**src/rtl/fir_coeff_load_ctrl.sv**
```systemverilog
// Coefficient load sequencer: moves software-written tap pairs into the shadow bank
// of a double-buffered FIR coefficient RAM and swaps banks on a frame sync after commit.
//
// state   | meaning
// IDLE    | waiting for a go toggle; bank swaps may happen here
// WR_EVEN | presenting the even tap at {idx,0} until the RAM accepts it
// WR_ODD  | presenting the odd tap at {idx,1}; acceptance completes the load
module fir_coeff_load_ctrl #(
    parameter int COEF_W = 16,
    parameter int ADDR_W = 5
) (
    input  logic              user_clk,
    input  logic              user_rst,
    input  logic [31:0]       coef_reg,
    input  logic [31:0]       ctrl_reg,
    input  logic              sync_in,
    input  logic              coef_rdy,
    output logic              coef_we,
    output logic [ADDR_W:0]   coef_addr,
    output logic [COEF_W-1:0] coef_data,
    output logic              coef_bank,
    output logic              active_bank,
    output logic [31:0]       status
);

    typedef enum logic [1:0] {
        IDLE    = 2'd0,
        WR_EVEN = 2'd1,
        WR_ODD  = 2'd2
    } state_t;

    state_t              state;
    logic [1:0]          ctrl_q;
    logic                primed;
    logic [ADDR_W-1:0]   idx_q;
    logic [COEF_W-1:0]   odd_q;
    logic                commit_pending;
    logic                go_error;
    logic [15:0]         load_cnt;

    logic go_evt;
    logic commit_evt;
    logic busy;
    logic swap;
    logic ctrl_unused;

    // Toggle edges are ignored until ctrl_q holds a real post-reset sample.
    assign go_evt     = primed & (ctrl_reg[31] ^ ctrl_q[1]);
    assign commit_evt = primed & (ctrl_reg[30] ^ ctrl_q[0]);
    assign busy       = (state != IDLE);
    assign swap       = commit_pending & ~busy & sync_in;

    assign coef_bank   = ~active_bank;
    assign status      = {busy, commit_pending, go_error, 13'd0, load_cnt};
    assign ctrl_unused = ^ctrl_reg[29:ADDR_W];

    always_ff @(posedge user_clk or posedge user_rst) begin
        if (user_rst) begin
            state          <= IDLE;
            ctrl_q         <= 2'b00;
            primed         <= 1'b0;
            idx_q          <= '0;
            odd_q          <= '0;
            commit_pending <= 1'b0;
            go_error       <= 1'b0;
            load_cnt       <= 16'd0;
            active_bank    <= 1'b0;
            coef_we        <= 1'b0;
            coef_addr      <= '0;
            coef_data      <= '0;
        end else begin
            ctrl_q <= ctrl_reg[31:30];
            primed <= 1'b1;

            if (go_evt && busy)
                go_error <= 1'b1;

            // A commit arriving in the swap cycle is absorbed by that swap.
            if (swap) begin
                active_bank    <= ~active_bank;
                commit_pending <= 1'b0;
            end else if (commit_evt) begin
                commit_pending <= 1'b1;
            end

            case (state)
                IDLE: begin
                    if (go_evt) begin
                        idx_q     <= ctrl_reg[ADDR_W-1:0];
                        odd_q     <= coef_reg[COEF_W-1:0];
                        coef_we   <= 1'b1;
                        coef_addr <= {ctrl_reg[ADDR_W-1:0], 1'b0};
                        coef_data <= coef_reg[16 +: COEF_W];
                        state     <= WR_EVEN;
                    end
                end
                WR_EVEN: begin
                    if (coef_we && coef_rdy) begin
                        coef_addr <= {idx_q, 1'b1};
                        coef_data <= odd_q;
                        state     <= WR_ODD;
                    end
                end
                WR_ODD: begin
                    if (coef_we && coef_rdy) begin
                        coef_we  <= 1'b0;
                        load_cnt <= load_cnt + 16'd1;
                        state    <= IDLE;
                    end
                end
                default: begin
                    coef_we <= 1'b0;
                    state   <= IDLE;
                end
            endcase
        end
    end

endmodule

```
**config.mk**
```make
export PLATFORM = ihp-sg13g2
export DESIGN_NAME = fir_coeff_load_ctrl
export DESIGN_NICKNAME = d
export VERILOG_FILES = /design/src/rtl/fir_coeff_load_ctrl.sv
export SDC_FILE = /design/constraint.sdc
export NUM_CORES = 1
export LEC_CHECK = 0
export BUFFER_PORTS_ARGS = -buffer_cell sg13g2_buf_4
export CAP_MARGIN = 20
export CORE_MARGIN = 18
export CORE_UTILIZATION = 35
export DETAILED_ROUTE_END_ITERATION = 10
export HOLD_SLACK_MARGIN = 0.12
export PLACE_DENSITY = 0.7
export SYNTH_ARGS = -nofsm -noshare
export SYNTH_HDL_FRONTEND = slang
export SYNTH_SLANG_ARGS = --single-unit
```
**constraint.sdc**
```tcl
create_clock -name user_clk -period 1.7 [get_ports user_clk]
set_input_delay 0.34 -clock user_clk [delete_from_list [all_inputs] [get_ports user_clk]]
set_output_delay 0.34 -clock user_clk [all_outputs]
set_load 0.05 [all_outputs]
```
Yosys cells after proc, flatten, opt, wreduce, memory -nomap -nowiden:

Cells that the tools add are included.

* bits of input ports: 68
* output and inout bits: 57
* logic and storage cells: 53
* register bits after elaboration: 68

* eq/ne operators: 5
* bitwise logic cells: 9
* muxes and demuxes: 15
* reduce and logical (&&, ||, !) cells: 11
* add/subtract/negate cells: 1

Operator list (count)
* $mux 16: 2
* $pmux 16 s2: 1
* $add 16x1->16 const B: 1
* $mux 6: 2
* $pmux 6 s2: 1
* $reduce_and 3->1: 3
* $mux 2: 3
* $ne 2x2->1 const B: 3
* $pmux 2 s3: 1
* $reduce_bool 2->1: 3
* $and 1x1->1: 4
* $mux 1: 4
* $reduce_and 2->1: 2
* $not 1->1: 3
* $pmux 1 s3: 1
* $eq 2x1->1 const B: 1
* $eq 2x2->1 const B: 1
* $logic_and 1x1->1: 2
* $logic_not 2->1: 1
* $xor 1x1->1: 2

Depth between registers and ports, before layout:

Gate-level depths: netlist (run 1).

* depth after elaboration: 5
* depth in mapped cells: 6
* depth with buffers taken out: 4

Worst setup path before layout (run 1):

No wires, ideal clock.

* path kind: input port to flip-flop
* start point: input ctrl_reg[31]
* end point: register coef_addr[1]
* arrival time: 1.072 ns
* setup time: 0.123 ns
* slack: 0.504 ns
* cell stages on the path: 6
* required time: 1.577 ns
* path buffers: 2
* path through: xor2_1 > nand3_1 > buf_4 > o21ai_1 > buf_8 > mux2_1

* cells in the longest elaborated chain, start to end: 4

RTL lines
* from (decl): line 15 `input logic [31:0] ctrl_reg,`
* $xor 1x1->1: line 48 `assign go_evt = primed & (ctrl_reg[31] ^ ctrl_q[1]);`
* $and 1x1->1: line 48
* $ne 2x2->1 (no line)
* $reduce_and 3->1 (no line)
* to (signal assigned): line 92 `coef_addr <= {ctrl_reg[ADDR_W-1:0], 1'b0};`
* to (signal assigned): line 99 `coef_addr <= {idx_q, 1'b1};`
* to (decl): line 19 `output logic [ADDR_W:0] coef_addr,`

No other way between the ends.
A chain may end at the register's enable or synchronous reset.

Final worst setup path (run 1):

* start point: input ctrl_reg[31]
* end point: register coef_data[2]

* cells in the longest elaborated chain, start to end: 4

RTL lines
* $xor 1x1->1: line 48
* $and 1x1->1: line 48
* $ne 2x2->1 (no line)
* $reduce_and 3->1 (no line)
* to (signal assigned): line 93 `coef_data <= coef_reg[16 +: COEF_W];`
* to (signal assigned): line 100 `coef_data <= odd_q;`
* to (decl): line 20 `output logic [COEF_W-1:0] coef_data,`

No other way between the ends.

==> results_dict.tcl, run 1 <==
set metrics [dict create \
    hp-class "input pin to flop" \
    avgSynthCellArea_um2 23.8 \
    io_buffers 86 \
    grt_antenna_before_repair 0 \
    dp_slack_ns 0.191 \
    first_pass_iters 4 \
    path_class "input pin to flop" \
    dieArea_um2 25900 \
    finalSetupViolCount 0 \
    wl_per_cell_um 29.0 \
    nWellTaps 0 \
    row_count 32 \
    p_leak_nw 547 \
    post-dp-hpwl_um 8100 \
    fin_area_um2 7250 \
    vias_per_cell 5.57 \
    endpoint_kind "flop" \
    die_h_um 161 \
    yosysTopAreaCell "dfrbpq_1" \
    hold_viol 0 \
    whs_ns 0.201 \
    syn_area_um2 5460 \
    synth_top_area_share_pct 61.0 \
    drv_cap 0 \
    die_w_um 161 \
    synthTopCellsByArea "dfrbpq_1, mux2_1, xnor2_1" \
    worstMarginPinSlew_ns 0.402 \
    violations "fanout limit" \
    nets 414 \
    yosysUniqueCellTypes 25 \
    place_congestion 0.547 \
    ys_ff_latch 68 \
    clock.fmax_mhz 663 \
    clk_path_buf_depth 2 \
    rrSetupSlack_ns 0.38 \
    relSlewSlack_pct 83.9 \
    core-area_um2 15000 \
    clkLatencyLatePin_ns 0.33 \
    min_period_ns 1.51 \
    io_pins 125 \
    dpl-instance-area_um2 6760 \
    root_buffer "buf_4" \
    grt_overflow_total 0 \
    path_max_fanout 8 \
    fin_crit_sh_pct 88.7 \
    syn_inst 230 \
    cts_tree "built" \
    fin_ws_ns 0.192 \
    p_total_w 0.00655 \
    start_util_pct 36.3 \
    grt_setup_unrepaired "no" \
    gr-usage-all-layers_pct 5.74 \
    routed_wl_um 10300 \
    clock-sinks 68 \
    diodes 0 \
    worstSetupStartpointType "input pin" \
    status "finished, violations left" \
    tns_ns 0 \
    drv_fanout 1 \
    finalMaxSlewViolations 0 \
    grt_pass1_vias 2308 \
    ys_seq_area_share_pct 61.0 \
    via_count 1984 \
    cts.repair.resized 0 \
    drtIter0Drc 109 \
    critPathArrivalTime_ns 1.72 \
    grt_pass1_wl_um 16400 \
    multiInputGateArea_um2 1850 \
    syn_to_final_growth_pct 32.7 \
    mostFrequentLayoutCell "buf_4" \
    peakVddDrop_mv 7.61 \
    antenna_left 0 \
    grt_max_degree 17 \
    seqCellArea_um2 3330 \
    cts_max_level 4 \
    n_fill_cell 842 \
    drc 0 \
    numCtsBuffers 17 \
    worst-endpoint-required_ns 1.91 \
    finClkSkew_ns 0.00127 \
    clk_pin_slew_ns 0.03 \
    ys_warn_count 1 \
    mostFrequentLayoutCells "buf_4, dfrbpq_1, mux2_1" \
    power_density_nw_per_um2 904 \
    drive_above_1_share_pct 31.2 \
]
-- worst max-delay path: stages --
cell and delay (ns):
dlygate4sd3_1 0.35, buf_4 0.09, xor2_1 0.15, nand3_1 0.15, o21ai_1 0.20, buf_4 0.26
mux2_1 0.18
-- area by class of cell --
cell class	instances	share of cell area (%)
tie	14	1.40
multi-input combinational	128	25.5
inverter	6	0.475
clock buffer	17	5.41
timing repair buffer	111	20.4
sequential	68	45.9
clock inverter	12	0.901
-- timing repair --
action,in CTS,in global routing
setup buffers,0,0
hold endpoints to repair,2,0
hold buffers,2,0
-- per-stage QoR --
stage | instances | util, %
2_1_floorplan | 242 | -
5_1_grt | 356 | 48.2
3_3_place_gp | 325 | 45.0
6_report | 356 | 48.2
3_5_place_dp | 325 | 45.0
4_1_cts | 356 | 48.2
-- worst paths after layout --
check,from,end,cells after the start
worst max-delay path,ctrl_reg[31],coef_data[2],7
worst min-delay path,sync_in,active_bank,3
worst max register to register,load_cnt[0],load_cnt[15],5
worst min register to register,active_bank,active_bank,1
max in group asynchronous,user_rst,coef_data[6],4
min in group asynchronous,user_rst,load_cnt[11],2
-- flip-flops by register name, summed over array words and instances, names as in the netlist --
name	cells
idx_q	5
primed	1
load_cnt	16
state	2
coef_addr	6
coef_we	1
ctrl_q	2
odd_q	16
commit_pending	1
go_error	1
active_bank	1
coef_data	16
-- routing by layer --
layer	part of all wire, %	track usage, %	vias to the layer above	wire length (um)
Metal5	0	0	-	0
Metal4	0.45	0.0703	0	47
Metal3	49	9.79	8	5060
Metal2	51	13.5	917	5230
Metal1	-	-	1059	-
-- report_power, final --
| group | switching [W] | internal, W | total, W |
|---|---|---|---|
| registers | 0.000244 | 0.00300 | 0.00324 |
| clock network | 0.000456 | 0.000729 | 0.00119 |
| logic | 0.00109 | 0.00103 | 0.00213 |
| total | 0.00179 | 0.00476 | 0.00655 |
-- cells in the mapped netlist --
library cell  number
dfrbpq_1          68
buf_2              4
inv_1              6
and2_1             1
nor3_1             3
or2_1              1
tielo              1
a21oi_1            1
nand3b_1           1
buf_4              1
buf_8              2
nor2_1             3
nor4_2             1
mux2_1            63
nand2b_1           5
o21ai_1            5
buf_1             19
nand2_1            8
and3_1             1
nand4_1            6
nand2_2            1
xnor2_1           15
nand3_1            9
xor2_1             4
tiehi              1
-- cells by family (layout without fill, tap and decap cells) --
| group | Yosys count | after routing | synth area share, % |
|---|---|---|---|
| DFF | 68 | 68 | 61.0 |
| muxes | 63 | 63 | 20.9 |
| and+or+nand+nor | 40 | 40 | 6.87 |
| buffers and inverters | 32 | 146 | 4.92 |
| xor gates and xnor gates | 19 | 19 | 5.05 |
| AOI/OAI and AO/OA | 6 | 6 | 0.996 |
| other | 2 | 14 | 0.266 |
(Power assumes the default switching activity.)
==> run 2: changes to the inputs <==
--- a/config.mk
+++ b/config.mk
@@ -5,6 +5,7 @@
 export SDC_FILE = /design/constraint.sdc
 export NUM_CORES = 1
 export LEC_CHECK = 0
+export ABC_AREA = 1
 export BUFFER_PORTS_ARGS = -buffer_cell sg13g2_buf_4
 export CAP_MARGIN = 20
 export CORE_MARGIN = 18
==> results_dict.tcl, run 2 <==
set metrics [dict create \
    finClkSkew_ns 0.00326 \
    drt-metal2-wl_um 5370 \
    worstMarginPinSlew_ns 0.233 \
    antenna_left 0 \
    clkLatencyLatePin_ns 0.32 \
    hp-class "input pin to flop" \
    start_util_pct 36.4 \
    grt_setup_unrepaired "no" \
    yosysUniqueCellTypes 21 \
    peakVddDrop_mv 11.7 \
    cts_max_level 4 \
    io_pins 125 \
    syn_inst 329 \
    dpl-instance-area_um2 6880 \
    wl_metal4_um 69 \
    clock.fmax_mhz 714 \
    endpoint_kind "flop" \
    wl_per_cell_um 22.2 \
    synthTopCellsByArea "dfrbpq_1, a21oi_1, nor2_1" \
    critPathArrivalTime_ns 1.60 \
    layout.cells.non_filler 465 \
    mostFrequentLayoutCells "buf_4, dfrbpq_1, inv_1, nor2_1, a21oi_1" \
    die_w_um 161 \
    grt_antenna_before_repair 0 \
    syn_area_um2 5470 \
    place_inst 434 \
    yosysTopAreaCell "dfrbpq_1" \
    cts_tree "built" \
    status "finished, violations left" \
    core-area_um2 15000 \
    numCtsBuffers 17 \
    dp_slack_ns 0.306 \
    diodes 0 \
    tns_ns 0 \
    dr.max_layer_used "Metal4" \
    hold_viol 0 \
    cts_setup_buffers 0 \
    fin_util_pct 49.0 \
    violations "fanout limit" \
    drv_fanout 1 \
    clk_pin_slew_ns 0.03 \
    fin_ws_ns 0.299 \
    ys_top_cells_by_count "dfrbpq_1, nor2_1, a21oi_1" \
    worst-endpoint-required_ns 1.90 \
    drc 0 \
    cts.repair.resized 0 \
    gr-usage-all-layers_pct 5.76 \
    worstSetupStartpointType "input pin" \
    grt_max_degree 17 \
    power_density_nw_per_um2 456 \
    p_leak_nw 532 \
    avgSynthCellArea_um2 16.6 \
    clock-sinks 68 \
    fin_crit_sh_pct 82.4 \
    wl_metal3_um 4880 \
    ys_warn_count 1 \
    synth_ff_type "dfrbpq_1" \
    grt_pass1_vias 2564 \
    nWellTaps 0 \
    finalMaxSlewViolations 0 \
    row_count 32 \
    nets 523 \
    drive_above_1_share_pct 25.2 \
    relSlewSlack_pct 90.7 \
    via_count 2332 \
    die_h_um 161 \
    drv_cap 0 \
    synth_top_area_share_pct 60.9 \
    vias_per_cell 5.02 \
    finalSetupViolCount 0 \
    ys_ff_latch 68 \
    syn_to_final_growth_pct 34.8 \
    grt_pass1_wl_um 16700 \
    ys_seq_area_share_pct 60.9 \
    drtIter0Drc 91 \
    post-dp-hpwl_um 8390 \
    reg_top3 "coef_data x16, load_cnt x16, odd_q x16" \
    clk_path_buf_depth 2 \
    fin_area_um2 7370 \
    path_class "input pin to flop" \
    first_pass_iters 4 \
    mostFrequentLayoutCell "buf_4" \
    io_buffers 86 \
    synthMostInstantiatedCell "dfrbpq_1" \
    routed_wl_um 10300 \
    root_buffer "buf_4" \
    place_congestion 0.516 \
    grt_overflow_total 0 \
    path_max_fanout 8 \
    dieArea_um2 25900 \
    min_period_ns 1.40 \
]
[run 2: changes by cell type after synthesis, moves of 3 or more]
cell and change:
mux2_1 -63, nor2_1 +46, a21oi_1 +45, inv_1 +32, nand2_1 +25, o21ai_1 +20
buf_1 +11, nand4_1 -5, xnor2_1 -5, buf_2 -4, nand2b_1 -4, nor2b_1 +3
nor3_2 +3
[run 2: repair_timing]
action	CTS	global route
hold buffers	2	0
endpoints found under the hold margin	2	0
setup endpoints to repair	0	0
[run 2: cell type report]
class | count | area, um2
fillers | 865 | 7670
flip-flops and latches | 68 | 3330
multi-input cells | 190 | 1690
repair buffers | 125 | 1570
clock buffers | 17 | 392
inverters | 39 | 220
tie cells | 14 | 102
clock inverters | 12 | 65.3
[run 2: power breakdown]
group | switching (W) | total, W | internal, W
clock network | 0.000442 | 0.00117 | 0.000728
registers | 0.000000766 | 0.00207 | 0.00207
logic | 0.0000651 | 0.000119 | 0.0000537
[run 2: cell families after synthesis]
kind of cell | after synthesis | synth area share, %
AND/OR/NAND/NOR | 104 | 15.1
AO/OA/AOI/OAI | 71 | 11.8
buffers and inverters | 69 | 7.96
flip-flops | 68 | 60.9
XOR/XNOR | 15 | 3.98
other | 2 | 0.265
[run 2: worst max-delay path, cell delays in order]
cell and delay [ns]:
dlygate4sd3_1 0.36, buf_4 0.08, or2_1 0.11, nand3_1 0.07, buf_1 0.14, buf_1 0.17, buf_1 0.19, nor2_1 0.06
a21oi_1 0.07
[run 2: worst paths after layout]
path,from,slack (ns),depth (start not counted),end
worst max-delay path,ctrl_reg[31],0.30,9,idx_q[2]
min in group asynchronous,user_rst,0.26,2,coef_data[1]
max in group asynchronous,user_rst,0.99,4,load_cnt[3]
worst min register to register,odd_q[5],0.29,2,odd_q[5]
worst min-delay path,coef_reg[12],0.19,3,odd_q[12]
worst max register to register,load_cnt[1],0.31,8,load_cnt[15]
[run 2: metal layers]
metal | global-route usage, % | up-vias
Metal1 | - | 1330
Metal4 | 0 | 0
Metal3 | 9.84 | 17
Metal5 | 0 | -
Metal2 | 13.6 | 985
[run 2: per-stage QoR]
| step | hold WS (ns) | power, W |
|---|---|---|
| finish | 0.194 | 0.00336 |
| CTS | 0.177 | 0.00339 |
| floorplan | 0.261 | 0.00214 |
| global route | 0.163 | 0.00348 |
| detailed placement | 0.283 | 0.00220 |
| global placement | 0.279 | 0.00220 |
==> run 3: changes to the inputs <==
==> constraint.sdc (replaced) <==
create_clock -name user_clk -period 1.26 [get_ports user_clk]
set_input_delay 0.252 -clock user_clk [delete_from_list [all_inputs] [get_ports user_clk]]
set_output_delay 0.252 -clock user_clk [all_outputs]
set_load 0.05 [all_outputs]
==> results_dict.tcl, run 3 (synthesis results as in run 2) <==
set metrics [dict create \
    reg_top3 "coef_data x16, load_cnt x16, odd_q x16" \
    diodes 0 \
    antenna_left 0 \
    power_density_nw_per_um2 586 \
    p_leak_nw 510 \
    violations "fanout limit" \
    row_count 32 \
    root_buffer "buf_4" \
    r2r.worst_path.cells 8 \
    wl_per_cell_um 22.3 \
    clock.fmax_mhz 813 \
    relSlewSlack_pct 91.1 \
    drt-metal2-wl_um 6040 \
    hold_viol 0 \
    clock-sinks 68 \
    r2r-start "load_cnt[3]" \
    grt_setup_unrepaired "yes" \
    die_w_um 161 \
    dieArea_um2 25900 \
    critPathArrivalTime_ns 1.44 \
    cts_max_level 4 \
    fin_crit_sh_pct 97.6 \
    drive_above_1_share_pct 25.9 \
    nWellTaps 0 \
    critPathCapture "load_cnt[15]" \
    clk_pin_slew_ns 0.03 \
    finalMaxSlewViolations 0 \
    post-dp-hpwl_um 8490 \
    routed_wl_um 11300 \
    core-area_um2 15000 \
    finalSetupViolCount 0 \
    min_period_ns 1.23 \
    nets 561 \
    status "finished, violations left" \
    clkLatencyLatePin_ns 0.33 \
    grt_antenna_before_repair 0 \
    grt_max_degree 17 \
    mostFrequentLayoutCells "buf_4, dfrbpq_1, inv_1" \
    n_fill_cell 827 \
    drv_cap 0 \
    whs_ns 0.137 \
    layout.cells.non_filler 506 \
    first_pass_iters 4 \
    drtIter0Drc 133 \
    io_buffers 86 \
    via_count 2571 \
    gr-usage-all-layers_pct 6.06 \
    io_pins 125 \
    cts_tree "built" \
    cp-startpoint "load_cnt[3]" \
    clk_path_buf_depth 2 \
    worstSetupStartpointType "flop" \
    endpoint_kind "flop" \
    worstMarginPinSlew_ns 0.222 \
    path_max_fanout 3 \
    syn_to_final_growth_pct 44.8 \
    rrSetupSlack_ns 0.03 \
    start_util_pct 36.4 \
    drv_fanout 1 \
    wl_metal4_um 111 \
    grt_pass1_wl_um 17700 \
    grt_pass1_vias 2714 \
    hp-class "input pin to flop" \
    place_congestion 0.518 \
    place_inst 441 \
    wl_metal3_um 5110 \
    drc 0 \
    worst-endpoint-required_ns 1.47 \
    finClkSkew_ns 0.00418 \
    vias_per_cell 5.08 \
    peakVddDrop_mv 15.8 \
    die_h_um 161 \
    grt_overflow_total 0 \
    path_class "flop to flop" \
    r2r-end "load_cnt[15]" \
    numCtsBuffers 17 \
    mostFrequentLayoutCell "buf_4" \
]
run 3: cell types whose count changed in the layout (fill, tap and decap cells not counted):
cell / change
buf_4: +6
nor2b_2: +1
dfrbpq_1: -5
buf_2: +1
nor2_2: +1
dlygate4sd3_1: +21
nor2b_1: -1
buf_1: +13
nor2_1: -1
dfrbpq_2: +5
run 3: worst min-delay path by stage:
stage / start / end / depth (start not counted)
after floorplan: go_error / go_error / 1
after global placement: odd_q[2] / odd_q[2] / 2
after detailed placement: load_cnt[6] / load_cnt[6] / 1
after CTS: sync_in / active_bank / 3
after global routing: coef_reg[27] / coef_data[11] / 3
final: sync_in / active_bank / 3
run 3: per-stage QoR:
stage | util, % | instance area, um2 | power [W] | worst slack [ns] | TNS, ns
5_1_grt | 52.7 | 7920 | 0.00479 | -0.0668 | -0.300
2_1_floorplan | - | 5570 | 0.00289 | 0.00511 | 0
4_1_cts | 52.0 | 7820 | 0.00468 | 0.0313 | 0
3_5_place_dp | 46.3 | 6960 | 0.00298 | 0.00767 | 0
3_3_place_gp | 46.3 | 6960 | 0.00298 | 0.0514 | 0
6_report | 52.7 | 7920 | 0.00464 | 0.0297 | 0
run 3: report_power, final:
part	switching [W]	internal (W)	total, W
Sequential	0.00000118	0.00279	0.00279
Clock	0.000629	0.00101	0.00164
Combinational	0.0000966	0.000111	0.000208
run 3: worst max-delay path, cell delays in order (launching register included):
cell	delay, ns
dfrbpq_2	0.19
nand2_2	0.05
nor2_2	0.07
nand4_1	0.17
nor3_2	0.13
nand3_1	0.19
nor3_2	0.17
nand3_1	0.11
nand2_1	0.04
run 3: timing repair:
item                                    in CTS  in global routing
setup buffers                                0                 10
hold buffers                                23                  0
hold endpoints to repair                    23                  0
endpoints found under the setup margin       0                  9
gates resized for setup                      0                  8
run 3: cell type report:
class | count | area (um2) | share of cell area, %
Sequential cell | 68 | 3340 | 42.2
Clock buffer | 20 | 414 | 5.22
Inverter | 39 | 220 | 2.77
Tie cell | 14 | 102 | 1.28
Multi-Input combinational cell | 190 | 1690 | 21.4
Timing Repair Buffer | 163 | 2080 | 26.3
Clock inverter | 12 | 65.3 | 0.825
run 3: routing by layer:
metal	vias up	GRT usage (%)	share of wire, %
Metal1	1407	-	-
Metal2	1141	15.2	54
Metal3	23	9.71	45
Metal4	0	0	0.99
Metal5	-	0	0
